===== config.mk =====
export PLATFORM = asap7
export DESIGN_NAME = saturn_jump_decoder_flat
export DESIGN_NICKNAME = d
export VERILOG_FILES = /design/src/rtl/saturn_jump_decoder_pkg.sv /design/src/rtl/saturn_jump_decoder_if.sv /design/src/rtl/saturn_jump_decoder.sv /design/src/flat_wrapper.sv
export SDC_FILE = /design/constraint.sdc
export NUM_CORES = 1
export LEC_CHECK = 0
export ABC_AREA = 1
export BUFFER_PORTS_ARGS = -buffer_cell BUFx2_ASAP7_75t_R
export CAP_MARGIN = 10
export CORE_MARGIN = 1
export CORE_UTILIZATION = 52
export CORNER = BC
export CTS_CLUSTER_DIAMETER = 8
export DETAILED_ROUTE_END_ITERATION = 10
export PLACE_DENSITY_LB_ADDON = 0.05
export SLEW_MARGIN = 10
export SYNTH_ARGS = -nofsm -noshare
export SYNTH_HDL_FRONTEND = slang
export SYNTH_SLANG_ARGS = --single-unit

===== constraint.sdc =====
# times in ps, capacitances in fF
create_clock -name i_clk -period 210 [get_ports i_clk]
set_input_delay 42 -clock i_clk [delete_from_list [all_inputs] [get_ports i_clk]]
set_output_delay 42 -clock i_clk [all_outputs]
set_load 1 [all_outputs]

===== src/rtl/saturn_jump_decoder_pkg.sv =====
// -----------------------------------------------------------------------------
// saturn_jump_decoder_pkg
//   Shared types and constants for the Saturn jump/return front-end decoder:
//   FSM state encoding, jump-length codes (offset nibbles minus one), the
//   opcode nibbles that introduce jumps and returns, and a small decode record.
// -----------------------------------------------------------------------------
package saturn_jump_decoder_pkg;

  // Decoder states.
  typedef enum logic [2:0] {
    ST_IDLE   = 3'd0,  // waiting for the first nibble of an instruction
    ST_OP0    = 3'd1,  // first nibble was 0, second nibble selects RTN variant
    ST_OP8    = 3'd2,  // first nibble was 8, second nibble selects long jump
    ST_OFFSET = 3'd3,  // consuming target offset nibbles with strobes held
    ST_SKIP   = 3'd4   // consuming the offset of a GOC/GONC that is not taken
  } jd_state_t;

  // Jump length codes: number of offset nibbles minus one.
  localparam logic [2:0] JL_NONE = 3'd0;
  localparam logic [2:0] JL_REL2 = 3'd1;
  localparam logic [2:0] JL_REL3 = 3'd2;
  localparam logic [2:0] JL_REL4 = 3'd3;
  localparam logic [2:0] JL_ABS5 = 3'd4;

  // Counter value of the last nibble consumed in ST_SKIP (two nibbles).
  localparam logic [2:0] SKIP_LAST = 3'd1;

  // First-nibble opcodes.
  localparam logic [3:0] OP_BLOCK0 = 4'h0;
  localparam logic [3:0] OP_GOC    = 4'h4;
  localparam logic [3:0] OP_GONC   = 4'h5;
  localparam logic [3:0] OP_GOTO   = 4'h6;
  localparam logic [3:0] OP_GOSUB  = 4'h7;
  localparam logic [3:0] OP_BLOCK8 = 4'h8;

  // Second nibble after 8.
  localparam logic [3:0] OP_GOLONG = 4'hC;
  localparam logic [3:0] OP_GOVLNG = 4'hD;
  localparam logic [3:0] OP_GOSUBL = 4'hE;
  localparam logic [3:0] OP_GOSBVL = 4'hF;

  // Second nibble after 0.
  localparam logic [3:0] OP_RTNSXM = 4'h0;
  localparam logic [3:0] OP_RTN    = 4'h1;
  localparam logic [3:0] OP_RTNSC  = 4'h2;
  localparam logic [3:0] OP_RTNCC  = 4'h3;

  // Result of classifying one nibble as a jump opcode.
  typedef struct packed {
    logic       hit;   // nibble starts a taken jump
    logic [2:0] len;   // jump length code
    logic       push;  // subroutine call
  } jump_dec_t;

  // True for the four return opcodes of the 0x block.
  function automatic logic is_rtn_op(input logic [3:0] nib);
    return (nib == OP_RTNSXM) || (nib == OP_RTN) ||
           (nib == OP_RTNSC)  || (nib == OP_RTNCC);
  endfunction

endpackage


===== src/rtl/saturn_jump_decoder_if.sv =====
// -----------------------------------------------------------------------------
// saturn_jump_decoder_if
//   Groups the fetch-side inputs and the jump/RTN strobes of the decoder.
//   master : fetch/sequencer side (drives i_*, observes o_*)
//   slave  : the decoder (observes i_*, drives o_*)
//   Signals:
//     i_clk_en, i_phases[3:0], i_bus_busy, i_exec_unit_busy, i_instr_start,
//     i_nibble[3:0], i_carry, o_jump_instr, o_jump_length[2:0], o_push_pc,
//     o_block_0x, o_rtn_instr
// -----------------------------------------------------------------------------
interface saturn_jump_decoder_if;

  logic       i_clk_en;
  logic [3:0] i_phases;
  logic       i_bus_busy;
  logic       i_exec_unit_busy;
  logic       i_instr_start;
  logic [3:0] i_nibble;
  logic       i_carry;

  logic       o_jump_instr;
  logic [2:0] o_jump_length;
  logic       o_push_pc;
  logic       o_block_0x;
  logic       o_rtn_instr;

  modport master (
    output i_clk_en, i_phases, i_bus_busy, i_exec_unit_busy,
    output i_instr_start, i_nibble, i_carry,
    input  o_jump_instr, o_jump_length, o_push_pc, o_block_0x, o_rtn_instr
  );

  modport slave (
    input  i_clk_en, i_phases, i_bus_busy, i_exec_unit_busy,
    input  i_instr_start, i_nibble, i_carry,
    output o_jump_instr, o_jump_length, o_push_pc, o_block_0x, o_rtn_instr
  );

endinterface


===== src/rtl/saturn_jump_decoder.sv =====
// -----------------------------------------------------------------------------
// saturn_jump_decoder
//   Front-end jump/return decoder. Watches the fetched nibble stream and
//   produces the strobes the PC/RSTK unit uses to build jump targets and pop
//   the return stack. Handles GOC/GONC/GOTO/GOSUB, GOLONG/GOVLNG/GOSUBL/GOSBVL
//   and RTNSXM/RTN/RTNSC/RTNCC. Jump strobes stay asserted while the offset
//   nibbles stream past so the PC/RSTK unit can assemble the target.
//
//   Ports:
//     i_clk      in  system clock
//     i_reset_n  in  asynchronous active-low reset
//     jd         slave modport of saturn_jump_decoder_if:
//                  i_clk_en/i_bus_busy/i_exec_unit_busy qualify every update,
//                  i_phases one-hot phase (nibble valid in phase 2),
//                  i_instr_start marks first nibble, i_nibble, i_carry,
//                  o_jump_instr, o_jump_length, o_push_pc, o_block_0x,
//                  o_rtn_instr
// -----------------------------------------------------------------------------
module saturn_jump_decoder
  import saturn_jump_decoder_pkg::*;
(
  input  logic                  i_clk,
  input  logic                  i_reset_n,
  saturn_jump_decoder_if.slave  jd
);

  // ---------------------------------------------------------------------------
  // Cycle qualification
  // ---------------------------------------------------------------------------
  logic adv;
  logic adv_ph2;
  logic adv_ph3;
  logic unused_phases;

  assign adv     = jd.i_clk_en & ~jd.i_bus_busy & ~jd.i_exec_unit_busy;
  assign adv_ph2 = adv & jd.i_phases[2];
  assign adv_ph3 = adv & jd.i_phases[3];

  // Phases 0 and 1 carry no work for this block.
  assign unused_phases = &{1'b0, jd.i_phases[1:0]};

  // ---------------------------------------------------------------------------
  // State
  // ---------------------------------------------------------------------------
  jd_state_t  state_q,       state_d;
  logic [2:0] cnt_q,         cnt_d;
  logic       jump_instr_q,  jump_instr_d;
  logic [2:0] jump_length_q, jump_length_d;
  logic       push_pc_q,     push_pc_d;
  logic       block_0x_q,    block_0x_d;
  logic       rtn_instr_q,   rtn_instr_d;

  // ---------------------------------------------------------------------------
  // Opcode classifier
  //   short_dec : first nibble of an instruction (GOC/GONC/GOTO/GOSUB)
  //   short_skip: GOC/GONC whose condition fails; offset is consumed silently
  //   long_dec  : second nibble after 8 (GOLONG/GOVLNG/GOSUBL/GOSBVL)
  //   rtn_hit   : second nibble after 0 is one of the RTN variants
  // ---------------------------------------------------------------------------
  jump_dec_t short_dec;
  jump_dec_t long_dec;
  logic      short_skip;
  logic      rtn_hit;

  always_comb begin
    short_dec  = '0;
    short_skip = 1'b0;
    case (jd.i_nibble)
      OP_GOC: begin
        if (jd.i_carry) short_dec = '{hit: 1'b1, len: JL_REL2, push: 1'b0};
        else            short_skip = 1'b1;
      end
      OP_GONC: begin
        if (!jd.i_carry) short_dec = '{hit: 1'b1, len: JL_REL2, push: 1'b0};
        else             short_skip = 1'b1;
      end
      OP_GOTO:  short_dec = '{hit: 1'b1, len: JL_REL3, push: 1'b0};
      OP_GOSUB: short_dec = '{hit: 1'b1, len: JL_REL3, push: 1'b1};
      default:  short_dec = '0;
    endcase
  end

  always_comb begin
    long_dec = '0;
    case (jd.i_nibble)
      OP_GOLONG: long_dec = '{hit: 1'b1, len: JL_REL4, push: 1'b0};
      OP_GOVLNG: long_dec = '{hit: 1'b1, len: JL_ABS5, push: 1'b0};
      OP_GOSUBL: long_dec = '{hit: 1'b1, len: JL_REL4, push: 1'b1};
      OP_GOSBVL: long_dec = '{hit: 1'b1, len: JL_ABS5, push: 1'b1};
      default:   long_dec = '0;
    endcase
  end

  assign rtn_hit = is_rtn_op(jd.i_nibble);

  // ---------------------------------------------------------------------------
  // Next-state / output logic
  // ---------------------------------------------------------------------------
  always_comb begin
    state_d       = state_q;
    cnt_d         = cnt_q;
    jump_instr_d  = jump_instr_q;
    jump_length_d = jump_length_q;
    push_pc_d     = push_pc_q;
    block_0x_d    = block_0x_q;
    rtn_instr_d   = rtn_instr_q;

    // RTN strobe lives for exactly one qualified phase-3 slot.
    if (adv_ph3 && rtn_instr_q) begin
      rtn_instr_d = 1'b0;
    end

    if (adv_ph2) begin
      case (state_q)
        ST_IDLE: begin
          // Only instruction-start nibbles are decoded; the rest belong to
          // instructions handled by other units.
          if (jd.i_instr_start) begin
            if (jd.i_nibble == OP_BLOCK0) begin
              state_d    = ST_OP0;
              block_0x_d = 1'b1;
            end else if (jd.i_nibble == OP_BLOCK8) begin
              state_d = ST_OP8;
            end else if (short_dec.hit) begin
              state_d       = ST_OFFSET;
              cnt_d         = 3'd0;
              jump_instr_d  = 1'b1;
              jump_length_d = short_dec.len;
              push_pc_d     = short_dec.push;
            end else if (short_skip) begin
              state_d = ST_SKIP;
              cnt_d   = 3'd0;
            end
          end
        end

        ST_OP0: begin
          block_0x_d = 1'b0;
          if (rtn_hit) begin
            rtn_instr_d = 1'b1;
          end
          state_d = ST_IDLE;
        end

        ST_OP8: begin
          if (long_dec.hit) begin
            state_d       = ST_OFFSET;
            cnt_d         = 3'd0;
            jump_instr_d  = 1'b1;
            jump_length_d = long_dec.len;
            push_pc_d     = long_dec.push;
          end else begin
            state_d = ST_IDLE;
          end
        end

        ST_OFFSET: begin
          // The length code equals the index of the last offset nibble, so
          // the strobes drop on the edge that consumes that nibble.
          if (cnt_q == jump_length_q) begin
            state_d       = ST_IDLE;
            cnt_d         = 3'd0;
            jump_instr_d  = 1'b0;
            jump_length_d = JL_NONE;
            push_pc_d     = 1'b0;
          end else begin
            cnt_d = cnt_q + 3'd1;
          end
        end

        ST_SKIP: begin
          if (cnt_q == SKIP_LAST) begin
            state_d = ST_IDLE;
            cnt_d   = 3'd0;
          end else begin
            cnt_d = cnt_q + 3'd1;
          end
        end

        default: begin
          state_d       = ST_IDLE;
          cnt_d         = 3'd0;
          jump_instr_d  = 1'b0;
          jump_length_d = JL_NONE;
          push_pc_d     = 1'b0;
          block_0x_d    = 1'b0;
        end
      endcase
    end
  end

  // ---------------------------------------------------------------------------
  // Registers
  // ---------------------------------------------------------------------------
  always_ff @(posedge i_clk or negedge i_reset_n) begin
    if (!i_reset_n) begin
      state_q       <= ST_IDLE;
      cnt_q         <= 3'd0;
      jump_instr_q  <= 1'b0;
      jump_length_q <= JL_NONE;
      push_pc_q     <= 1'b0;
      block_0x_q    <= 1'b0;
      rtn_instr_q   <= 1'b0;
    end else begin
      state_q       <= state_d;
      cnt_q         <= cnt_d;
      jump_instr_q  <= jump_instr_d;
      jump_length_q <= jump_length_d;
      push_pc_q     <= push_pc_d;
      block_0x_q    <= block_0x_d;
      rtn_instr_q   <= rtn_instr_d;
    end
  end

  assign jd.o_jump_instr  = jump_instr_q;
  assign jd.o_jump_length = jump_length_q;
  assign jd.o_push_pc     = push_pc_q;
  assign jd.o_block_0x    = block_0x_q;
  assign jd.o_rtn_instr   = rtn_instr_q;

endmodule


===== src/flat_wrapper.sv =====
// flat-port wrapper written by rule: the top's interface ports become plain ports
module saturn_jump_decoder_flat import saturn_jump_decoder_pkg::*;
  (i_clk, i_reset_n, jd_i_clk_en, jd_i_phases, jd_i_bus_busy, jd_i_exec_unit_busy, jd_i_instr_start, jd_i_nibble, jd_i_carry, jd_o_jump_instr, jd_o_jump_length, jd_o_push_pc, jd_o_block_0x, jd_o_rtn_instr);
  saturn_jump_decoder_if jd_i ();
  input  logic i_clk;
  input  logic i_reset_n;
  input wire logic [$bits(jd_i.i_clk_en)-1:0] jd_i_clk_en;
  input wire logic [$bits(jd_i.i_phases)-1:0] jd_i_phases;
  input wire logic [$bits(jd_i.i_bus_busy)-1:0] jd_i_bus_busy;
  input wire logic [$bits(jd_i.i_exec_unit_busy)-1:0] jd_i_exec_unit_busy;
  input wire logic [$bits(jd_i.i_instr_start)-1:0] jd_i_instr_start;
  input wire logic [$bits(jd_i.i_nibble)-1:0] jd_i_nibble;
  input wire logic [$bits(jd_i.i_carry)-1:0] jd_i_carry;
  output wire logic [$bits(jd_i.o_jump_instr)-1:0] jd_o_jump_instr;
  output wire logic [$bits(jd_i.o_jump_length)-1:0] jd_o_jump_length;
  output wire logic [$bits(jd_i.o_push_pc)-1:0] jd_o_push_pc;
  output wire logic [$bits(jd_i.o_block_0x)-1:0] jd_o_block_0x;
  output wire logic [$bits(jd_i.o_rtn_instr)-1:0] jd_o_rtn_instr;
  assign jd_i.i_clk_en = jd_i_clk_en;
  assign jd_i.i_phases = jd_i_phases;
  assign jd_i.i_bus_busy = jd_i_bus_busy;
  assign jd_i.i_exec_unit_busy = jd_i_exec_unit_busy;
  assign jd_i.i_instr_start = jd_i_instr_start;
  assign jd_i.i_nibble = jd_i_nibble;
  assign jd_i.i_carry = jd_i_carry;
  assign jd_o_jump_instr = jd_i.o_jump_instr;
  assign jd_o_jump_length = jd_i.o_jump_length;
  assign jd_o_push_pc = jd_i.o_push_pc;
  assign jd_o_block_0x = jd_i.o_block_0x;
  assign jd_o_rtn_instr = jd_i.o_rtn_instr;
  saturn_jump_decoder u_core (.i_clk(i_clk), .i_reset_n(i_reset_n), .jd(jd_i));
endmodule

Word-level counts from Yosys, hierarchy flattened

Index checks and enable logic that the tools add are counted.

Register bits: 13
Input port bits: 15
Output and inout bits: 7

Add/sub/neg operators: 1
Equality and inequality tests: 28
Multiplexer cells: 51
Bitwise operators: 9
Reduce and logical (&&, ||, !) cells: 12

Operators by type and width:

| operator                                      | number |
|---|---|
| 2-to-1 mux 3 bit                              | 20 |
| one-hot mux 5 bit (4 select lines)            | 2 |
| one-hot mux 3 bit (4 select lines)            | 2 |
| == test 4 bit, second input constant          | 5 |
| 2-to-1 mux 1 bit                              | 19 |
| == test 4 x 3 -> 1 bit, second input constant | 4 |
| one-hot mux 3 bit (5 select lines)            | 1 |
| 2-to-1 mux 5 bit                              | 2 |
| != test 2 x 1 -> 1 bit, second input constant | 5 |
| == test 4 x 2 -> 1 bit, second input constant | 2 |
| one-hot mux 1 bit (4 select lines)            | 2 |
| AND reduction 8 bit                           | 1 |
| AND reduction 7 bit                           | 1 |
| == test 3 x 1 -> 1 bit, second input constant | 2 |
| == test 3 x 2 -> 1 bit, second input constant | 2 |
| != test 2 bit, second input constant          | 3 |
| != test 5 x 1 -> 1 bit, second input constant | 1 |
| inverter 1 bit                                | 5 |
| AND reduction 5 bit                           | 1 |
| bitwise AND 1 bit                             | 4 |
| == test 4 x 1 -> 1 bit, second input constant | 1 |
| logical NOT 4 bit                             | 1 |
| one-hot mux 1 bit (2 select lines)            | 2 |
| AND reduction 4 bit                           | 1 |
| other kinds (10)                              | 12 |

Depth between registers and ports, before layout

Gate-level depths: netlist of the first run.

Depth in word-level cells: 9
Depth in mapped cells: 9

Worst setup path after synthesis of the first run

Ideal clock, no wire load.

Path type: reg-to-reg
Start: register u_core.state_q[1]
End: register u_core.cnt_q[0]
Arrival time: 175.5 ps
Data required time: 195.1 ps
Path slack: 19.6 ps
Cell stages (with the launch flop): 8
Buffers on the path: 0
Period minus slack after synthesis: 190.4 ps
Cell sequence: DFFASRHQNx1 > INVx5 > OR3x2 > NAND3x2 > NOR2x2 > NAND2x2 > NAND2x1 > NAND2x2

Longest elaborated chain between the ends: 3
Elaborated cells between the ends (all ways): 13

Ends and longest elaborated chain:

| what                                                                  | RTL line                   | source |
|---|---|---|
| from (decl)                                                           | saturn_jump_decoder.sv:45  | `jd_state_t state_q, state_d;` |
| from (signal assigned)                                                | saturn_jump_decoder.sv:205 | `state_q <= state_d;` |
| == test 3 x 2 -> 1 bit, or another cell as far along                  | saturn_jump_decoder.sv:114 | `case (state_q)` |
| != test 2 x 1 -> 1 bit (no source line), or another cell as far along | -                          |  |
| AND reduction 7 bit (no source line)                                  | -                          |  |
| to (signal assigned)                                                  | saturn_jump_decoder.sv:206 | `cnt_q <= cnt_d;` |
| to (decl)                                                             | saturn_jump_decoder.sv:46  | `logic [2:0] cnt_q, cnt_d;` |

Parallel ways exist; a longest one is shown, timed or not.
A chain may end at the register's enable or synchronous reset.

Worst setup path in the final report of the first run

Start: register u_core.state_q[0]
End: register u_core.state_q[1]

Longest elaborated chain between the ends: 3
Elaborated cells between the ends (all ways): 10

Ends and longest elaborated chain:

| what                                                                  | RTL line |
|---|---|
| logical NOT 3 bit, or another cell as far along                       | saturn_jump_decoder.sv:114 |
| != test 5 x 1 -> 1 bit (no source line), or another cell as far along | - |
| AND reduction 5 bit (no source line)                                  | - |

Parallel ways exist; a longest one is shown, timed or not.

==> results of run 1 <==
worst reg2reg max path, stage by stage (launching register included):
cell and delay, ps:
DFFASRHQNx1 59, NAND2x2 23, NOR2x2 21, AOI21x1 23, NAND3x1 21, INVx1 13, NAND2x1 13, OAI21x1 11
final cells by class:
class | instances | share of cell area, %
repair buffers | 22 | 6.96
tie cells | 13 | 2.32
clock buffers | 4 | 1.19
multi-input cells | 120 | 58.5
well taps | 46 | 5.48
flip-flops and latches | 13 | 20.1
inverters | 27 | 5.42
layer usage:
layer  GRT usage, %  vias up  share of wire, %
M5             3.59        0               6.7
M6                0        0                 0
M2             13.7      756                37
M1                -      578                 -
M7                0        -                 0
M3             14.3       38                52
M4             1.22       18               3.3
logic make-up (layout without fill, tap and decap cells):
group / count (synthesis) / in the layout / synth area share, %
AOI/OAI and AO/OA: 34 / 34 / 19.4
buffers and inverters: 27 / 53 / 6.43
DFF: 13 / 13 / 23.9
and+or+nand+nor: 80 / 80 / 45.4
other: 1 / 13 / 0.212
xor gates and xnor gates: 6 / 6 / 4.66
worst paths after layout:
path                       slack (ps)               endpoint            startpoint
max reg2reg                        14      u_core.state_q[1]     u_core.state_q[0]
max in group asynchronous         188  u_core.jd.o_rtn_instr             i_reset_n
min                                13        u_core.cnt_q[2]             i_reset_n
min in group i_clk                 33  u_core.jd.o_rtn_instr        jd_i_phases[3]
min reg2reg                        38   u_core.jd.o_block_0x  u_core.jd.o_block_0x
max                                14      u_core.state_q[1]     u_core.state_q[0]
state kept, by name, summed over array words and instances (netlist names):
signal,flops
u_core.jd.o_rtn_instr,1
u_core.jd.o_push_pc,1
u_core.jd.o_jump_instr,1
u_core.cnt_q,3
u_core.jd.o_jump_length,3
u_core.state_q,3
u_core.jd.o_block_0x,1
power by group:
part,switching [W],internal [W]
registers,0.0000326,0.000111
logic,0.000305,0.000188
clock network,0.0000300,0.0000253
total,0.000368,0.000325
placed cells by master (no fill, tap or decap), types with 8 or more instances in the layout:
cell type    netlist  layout
NAND2x1           25      25
BUFx2              0      23
INVx1             22      22
OAI21x1           22      22
DFFASRHQNx1       13      13
TIEHIx1            1      13
NOR2x1            12      12
NAND3x1            9       9
NOR2x2             8       8
NAND2x2            8       8
AOI21x1            8       8
metrics by stage:
step           total power (W)  utilization (%)  hold slack [ps]  setup slack, ps  std cells
5_1_grt               0.000723             63.0             12.1             6.28        245
3_3_place_gp          0.000627             61.8             38.0             11.6        240
3_5_place_dp          0.000633             61.8             38.5             9.19        240
2_1_floorplan         0.000570                -             25.1             19.6        173
6_report              0.000693             63.0             12.8             14.3        245
4_1_cts               0.000689             62.6             12.3             7.82        244
timing repair:
item / 4_1_cts / 5_1_grt
setup endpoints to repair: 0 / 3
setup buffers: 0 / 1
hold buffers: 0 / 0
hold endpoints to repair: 0 / 0
==> results.py, run 1 <==
metrics = {
    "power_and_ir_drop": {
        "vdd_drop_max_mv": 9.08,
        "powerDensity_nw_per_um2": 28300,
        "p_leak_nw": 13.3,
    },
    "layout": {
        "antenna_cells": 0,
        "nNetsFinal": 215,
        "drive_gt1_share_pct": 31.7,
        "n_fill_cell": 243,
        "area_delta_synth_final_pct": 18.7,
        "final_area_um2": 24.5,
        "multiInputGateArea_um2": 14.3,
        "register_area_um2": 4.93,
    },
    "routing": {
        "wire_per_inst_um": 1.35,
        "drtPass1Iterations": 3,
        "wirelength_m2_um": 123,
        "drc": 0,
        "vias": 1390,
        "viasPerCell": 5.67,
        "first_iter_violations": 18,
        "postRouteAntennaNets": 0,
        "finalWirelength_um": 330,
        "wl_m4_um": 11,
        "m3_wirelength_um": 173,
    },
    "logic_synthesis": {
        "synth-seq-cells": 13,
        "yosys-top-cells-area": "DFFASRHQNx1 24%, OAI21x1 12%, NAND2x1 11%, NAND3x1 7.0%, NAND2x2 5.7%",
        "synth.most_common_cell": "NAND2x1",
        "syn_avg_cell_area_um2": 0.128,
        "synth_commonest_cells": "25 x NAND2x1, 22 x INVx1, 22 x OAI21x1",
        "synth_top_area_cell": "DFFASRHQNx1",
        "syn_inst": 161,
        "yosysSeqAreaShare_pct": 23.9,
        "yosysWarnings": 1,
        "synthesis.area_um2": 20.6,
        "ys_types": 26,
        "yosys.area.top_type_share_pct": 23.9,
        "async_reset_ff_share_pct": 100,
        "synthFlopType": "DFFASRHQNx1",
    },
    "sta": {
        "maxClockFrequency_mhz": 5110,
        "fin_worst_skew_ps": 1.67,
        "final_max_slew_viol_count": 0,
        "max_slew_margin_pct": 85.8,
        "tightest_slew_ps": 45.5,
        "fin_crit_ps": 196,
        "hold_violations": 0,
        "setup_tns_ps": 0,
        "timing.final.crit_share_pct": 93.2,
        "setup-violations-final": 0,
        "rsz0062_at_grt": "false",
    },
    "placement": {
        "place_area_um2": 24.1,
        "place_hpwl_um": 303,
        "io_buffers": 19,
        "gp_congestion": 0.511,
    },
    "global_route": {
        "grt_remaining_overflow": 0,
        "grt_pass1_wl_um": 592,
        "grt_max_degree": 14,
        "grt_usage_pct": 6.72,
        "grt_pass1_vias": 1413,
    },
    "clock_tree": {
        "cts_sinks": 13,
        "cts_buffers": 3,
        "cts_buffer_depth": 2,
        "cts_tree": "done",
        "clk_pin_slew_worst_paths_ps": 17,
        "clock_tree.root_cell": "BUFx2",
        "clock_latency_ps": 30,
        "h-tree-depth": 1,
        "postCtsResizedCells": 0,
    },
    "critical_path": {
        "arrival_ps": 214,
        "critical_path_class": "reg2reg",
        "crit_fanout": 6,
        "cp_top_family": "simple AND/OR/NAND/NOR gates",
        "endpoint_kind": "flip-flop",
        "critical-path-max-stage-delay_ps": 59,
        "crit_slowest_cell": "DFFASRHQNx1",
        "required_ps": 229,
        "r2r_cells": 7,
        "cp_cell_sequence": "NAND2x2, NOR2x2, AOI21x1, NAND3x1, INVx1, NAND2x1, OAI21x1",
        "cp.depth": 7,
        "worstSetupStartpointType": "flip-flop",
        "critPathBufInv": 1,
    },
    "die": {
        "initial_utilization_pct": 53.0,
        "die_y_um": 8.30,
        "core_area_um2": 38.9,
        "core.rowCount": 23,
        "io_pins": 22,
        "dieArea_um2": 68.9,
        "die-width_um": 8.30,
    },
    "hold_path": {
        "min_path_type": "in2async",
    },
    "run": {
        "maxCapViolCount": 0,
    },
    "outcome": {
        "status": "finished, final reports clean",
    },
}
Power figures use the tool's default switching activity.
==> run 2, diff against run 1 <==
--- a/config.mk
+++ b/config.mk
@@ -6,13 +6,13 @@
 export NUM_CORES = 1
 export LEC_CHECK = 0
 export ABC_AREA = 1
-export BUFFER_PORTS_ARGS = -buffer_cell BUFx2_ASAP7_75t_R
 export CAP_MARGIN = 10
 export CORE_MARGIN = 1
 export CORE_UTILIZATION = 52
 export CORNER = BC
 export CTS_CLUSTER_DIAMETER = 8
 export DETAILED_ROUTE_END_ITERATION = 10
+export DONT_BUFFER_PORTS = 1
 export PLACE_DENSITY_LB_ADDON = 0.05
 export SLEW_MARGIN = 10
 export SYNTH_ARGS = -nofsm -noshare
==> run 2 against run 1 <==
Against the previous run:
- cell count down 7.3%
- clock skew grew 0.87 ps
- register-to-register slack about the same
- maximum frequency grew 0.18%
- setup slack better by 0.35 ps
- die area is the same
- critical path type unchanged
- non-clock buffer count decreased by 18
- power is 2.6% lower
- combinational power is 4% lower
==> results.py, run 2 (synthesis results as in run 1) <==
metrics = {
    "outcome": {
        "status": "finished, final reports clean",
    },
    "sta": {
        "max_slew_margin_pct": 86.1,
        "rsz0062_at_grt": "false",
        "setup_tns_ps": 0,
        "fin_worst_skew_ps": 2.55,
        "setup-violations-final": 0,
        "fin_crit_ps": 195,
        "hold_violations": 0,
        "final_max_slew_viol_count": 0,
        "timing.final.crit_share_pct": 93.0,
        "tightest_slew_ps": 44.5,
        "maxClockFrequency_mhz": 5120,
    },
    "global_route": {
        "grt_pass1_vias": 1343,
        "grt_remaining_overflow": 0,
        "grt_usage_pct": 6.62,
        "grt_max_degree": 14,
        "grt_pass1_wl_um": 571,
    },
    "critical_path": {
        "crit_slowest_cell": "DFFASRHQNx1",
        "critical_path_class": "reg2reg",
        "r2r-start": "u_core.state_q[0]",
        "arrival_ps": 214,
        "critical-path-max-stage-delay_ps": 59,
        "critPathLaunch": "u_core.state_q[0]",
        "required_ps": 228,
        "crit_fanout": 6,
        "cp_cell_sequence": "NAND2x2, NOR2x2, AOI21x1, NAND3x1, INVx1, NAND2x1, OAI21x1",
        "endpoint_kind": "flip-flop",
        "worstSetupStartpointType": "flip-flop",
    },
    "power_and_ir_drop": {
        "total_power_w": 0.000675,
        "powerDensity_nw_per_um2": 29100,
        "p_leak_nw": 12.4,
        "vdd_drop_max_mv": 9.26,
    },
    "placement": {
        "io_buffers": 0,
        "place_hpwl_um": 296,
        "gp_congestion": 0.510,
        "place_area_um2": 22.7,
    },
    "layout": {
        "final_cell_mix": "25 x NAND2x1, 22 x INVx1, 22 x OAI21x1",
        "final_area_um2": 23.2,
        "antenna_cells": 0,
        "area_delta_synth_final_pct": 12.4,
        "final_common_cell": "NAND2x1",
        "nNetsFinal": 197,
        "drive_gt1_share_pct": 24.9,
    },
    "routing": {
        "vias": 1327,
        "drc": 0,
        "viasPerCell": 5.85,
        "finalWirelength_um": 330,
        "drtPass1Iterations": 2,
        "postRouteAntennaNets": 0,
        "wire_per_inst_um": 1.45,
        "first_iter_violations": 12,
    },
    "die": {
        "die-width_um": 8.30,
        "io_pins": 22,
        "initial_utilization_pct": 53.0,
        "core_area_um2": 38.9,
        "core.rowCount": 23,
        "die_y_um": 8.30,
        "dieArea_um2": 68.9,
    },
    "clock_tree": {
        "postCtsResizedCells": 0,
        "cts_sinks": 13,
        "cts_buffer_depth": 2,
        "clock_tree.root_cell": "BUFx2",
        "cts_buffers": 3,
        "h-tree-depth": 1,
        "clk_pin_slew_worst_paths_ps": 18,
        "cts_tree": "done",
        "clock_latency_ps": 31,
    },
    "hold_path": {
        "min_path_type": "in2async",
    },
    "run": {
        "maxCapViolCount": 0,
    },
}
run 2: cell types whose count changed in the layout (fill, tap and decap cells not counted):
| cell | delta |
|---|---|
| BUFx2 | -18 |
run 2: what timing repair did:
item / 4_1_cts / 5_1_grt
setup endpoints to repair: 0 / 1
setup buffers: 0 / 1
hold buffers: 1 / 0
hold endpoints to repair: 13 / 0
run 2: critical path, delay by kind of cell (launching register included):
| kind | cells | cell delay, ps |
|---|---|---|
| compound gates | 2 | 33 |
| buf+inv | 1 | 12 |
| flops | 1 | 59 |
| simple gates | 4 | 76 |
run 2: metrics by stage:
step | setup WS, ps | std cells | utilization [%] | hold slack, ps
after floorplan | 19.6 | 173 | - | 25.1
after global placement | 10.5 | 221 | 58.3 | 25.3
after detailed placement | 8.51 | 221 | 58.3 | 25.3
after CTS | 7.00 | 226 | 59.2 | 12.8
after global routing | 8.46 | 227 | 59.6 | 12.1
final | 14.7 | 227 | 59.6 | 12.6
run 2: area by class of cell:
cell class,count,area (µm²)
inverter,27,1.33
sequential,13,4.93
tie,13,0.569
timing repair buffer,4,0.394
multi-input combinational,120,14.3
fill,231,15.7
tap,46,1.34
clock buffer,4,0.292
run 2: metal layers:
metal	up-vias	routed length [µm]	track usage, %
M7	-	0	0
M1	542	-	-
M6	0	0	0
M5	0	20	3.20
M3	34	174	14.1
M4	18	14	1.59
M2	733	121	13.4
run 2: report_power, final:
part	internal [W]	switching, W	total, W
Sequential	0.000111	0.0000321	0.000143
Clock	0.0000253	0.0000301	0.0000554
Combinational	0.000177	0.000299	0.000476
Total	0.000314	0.000361	0.000675
run 2: path summary, 6_finish.rpt:
check | to | cells after the start | slack [ps]
worst max-delay path | u_core.state_q[1] | 7 | 15
worst min-delay path | u_core.jd.o_jump_length[1] | 1 | 13
worst max register to register | u_core.state_q[1] | 7 | 15
worst min register to register | u_core.jd.o_block_0x | 1 | 38
max in group asynchronous | u_core.state_q[0] | 1 | 187
min in group i_clk | u_core.jd.o_rtn_instr | 2 | 14
==> run 3, diff against run 2 <==
==> constraint.sdc (replaced) <==
# times in ps, capacitances in fF
create_clock -name i_clk -period 220 [get_ports i_clk]
set_input_delay 44 -clock i_clk [delete_from_list [all_inputs] [get_ports i_clk]]
set_output_delay 44 -clock i_clk [all_outputs]
set_load 1 [all_outputs]
==> run 3 against run 2 <==
Against the previous run:
- wire length grew 3.3%
- first-iteration DRC count shrank 25%
- power shrank 6.2%
==> results.py, run 3 (synthesis results as in run 1) <==
metrics = {
    "routing": {
        "finalWirelength_um": 341,
        "drtPass1Iterations": 2,
        "postRouteAntennaNets": 0,
        "viasPerCell": 5.85,
        "m3_wirelength_um": 182,
        "wire_per_inst_um": 1.52,
        "vias": 1316,
        "drc": 0,
        "top_layer": "M5",
        "first_iter_violations": 9,
        "wirelength_m2_um": 123,
        "wl_m4_um": 14,
    },
    "die": {
        "io_pins": 22,
        "core_area_um2": 38.9,
        "initial_utilization_pct": 53.0,
        "dieArea_um2": 68.9,
        "core.rowCount": 23,
        "die_y_um": 8.30,
        "die-width_um": 8.30,
    },
    "placement": {
        "io_buffers": 0,
        "place_hpwl_um": 301,
        "gp_congestion": 0.505,
    },
    "sta": {
        "hold_violations": 0,
        "max_slew_margin_pct": 83.1,
        "fin_worst_skew_ps": 1.87,
        "rsz0062_at_grt": "false",
        "maxClockFrequency_mhz": 4890,
        "final_max_slew_viol_count": 0,
        "setup_tns_ps": 0,
        "timing.final.crit_share_pct": 92.9,
        "tightest_slew_ps": 54.2,
        "fin_crit_ps": 204,
        "setup-violations-final": 0,
    },
    "global_route": {
        "grt_pass1_wl_um": 582,
        "grt_pass1_vias": 1388,
        "grt_max_degree": 14,
        "grt_usage_pct": 6.75,
        "grt_remaining_overflow": 0,
    },
    "clock_tree": {
        "cts_buffers": 3,
        "clock_tree.root_cell": "BUFx2",
        "postCtsResizedCells": 0,
        "cts_buffer_depth": 2,
        "cts_tree": "done",
        "cts_sinks": 13,
        "clk_pin_slew_worst_paths_ps": 18,
        "clock_latency_ps": 31,
        "h-tree-depth": 1,
    },
    "power_and_ir_drop": {
        "vdd_drop_max_mv": 7.74,
        "powerDensity_nw_per_um2": 27600,
        "p_leak_nw": 12.2,
        "total_power_w": 0.000633,
    },
    "critical_path": {
        "required_ps": 239,
        "arrival_ps": 224,
        "critical_path_class": "reg2reg",
        "crit_fanout": 6,
        "endpoint_kind": "flip-flop",
        "worstSetupStartpointType": "flip-flop",
    },
    "hold_path": {
        "min_path_type": "in2async",
    },
    "layout": {
        "n_fill_cell": 218,
        "drive_gt1_share_pct": 24.0,
        "final_cell_mix": "25 x NAND2x1, 22 x INVx1, 22 x OAI21x1",
        "nNetsFinal": 195,
        "area_delta_synth_final_pct": 11.2,
        "final_common_cell": "NAND2x1",
        "antenna_cells": 0,
    },
    "outcome": {
        "status": "finished, final reports clean",
    },
    "run": {
        "maxCapViolCount": 0,
    },
}
[run 3: changes by cell type in the layout (fill, tap and decap cells not counted)]
cell    before  now
BUFx3        2    1
BUFx6f       1    0
[run 3: critical path: stages (launching register included)]
cell and delay (ps):
DFFASRHQNx1 63, NAND2x2 17, NOR2x2 21, NAND2x2 16, NAND3x2 14, NOR2x2 20, NAND2x2 17, NAND2x1 12
NAND2x2 10
[run 3: path summary, 6_finish.rpt]
kind                                       from                     to  slack [ps]  cells after the start
hold reg to reg            u_core.jd.o_block_0x   u_core.jd.o_block_0x          38                      1
hold / removal                        i_reset_n        u_core.cnt_q[2]          15                      1
setup / recovery              u_core.state_q[2]        u_core.cnt_q[0]          16                      8
max in group asynchronous             i_reset_n  u_core.jd.o_rtn_instr         195                      1
setup reg to reg              u_core.state_q[2]        u_core.cnt_q[0]          16                      8
min in group i_clk               jd_i_nibble[3]  u_core.jd.o_rtn_instr          16                      2
[run 3: repair_timing]
item,CTS,global route
hold endpoints to repair,13,0
hold buffers,1,0
setup buffers,0,0
[run 3: layer usage]
metal | global-route usage (%) | vias up
M4 | 1.52 | 17
M7 | 0 | -
M2 | 13.0 | 720
M5 | 3.52 | 0
M1 | - | 538
M6 | 0 | 0
M3 | 14.8 | 41
[run 3: cell type report]
| type | count | area, µm² | share of cell area [%] |
|---|---|---|---|
| multi-input cells | 120 | 14.3 | 62.5 |
| flip-flops and latches | 13 | 4.93 | 21.5 |
| well taps | 46 | 1.34 | 5.84 |
| inverters | 27 | 1.33 | 5.78 |
| tie cells | 13 | 0.569 | 2.48 |
| clock buffers | 4 | 0.292 | 1.27 |
| repair buffers | 2 | 0.160 | 0.699 |
[run 3: per-stage QoR]
stage,cell area [µm²],util [%],hold WS (ps),instances,setup slack (ps)
finish,22.9,59.0,14.9,225,15.6
global route,22.9,59.0,13.8,225,8.17
CTS,22.9,59.0,14.0,225,15.7
detailed placement,22.6,58.1,27.3,220,17.2
global placement,22.6,58.1,27.3,220,20.0
floorplan,21.2,-,27.1,173,29.6
[run 3: where the power goes]
part	total, W	switching [W]	internal, W
Clock	0.0000534	0.0000292	0.0000242
Sequential	0.000152	0.0000455	0.000106
Combinational	0.000428	0.000270	0.000158
Total	0.000633	0.000344	0.000289
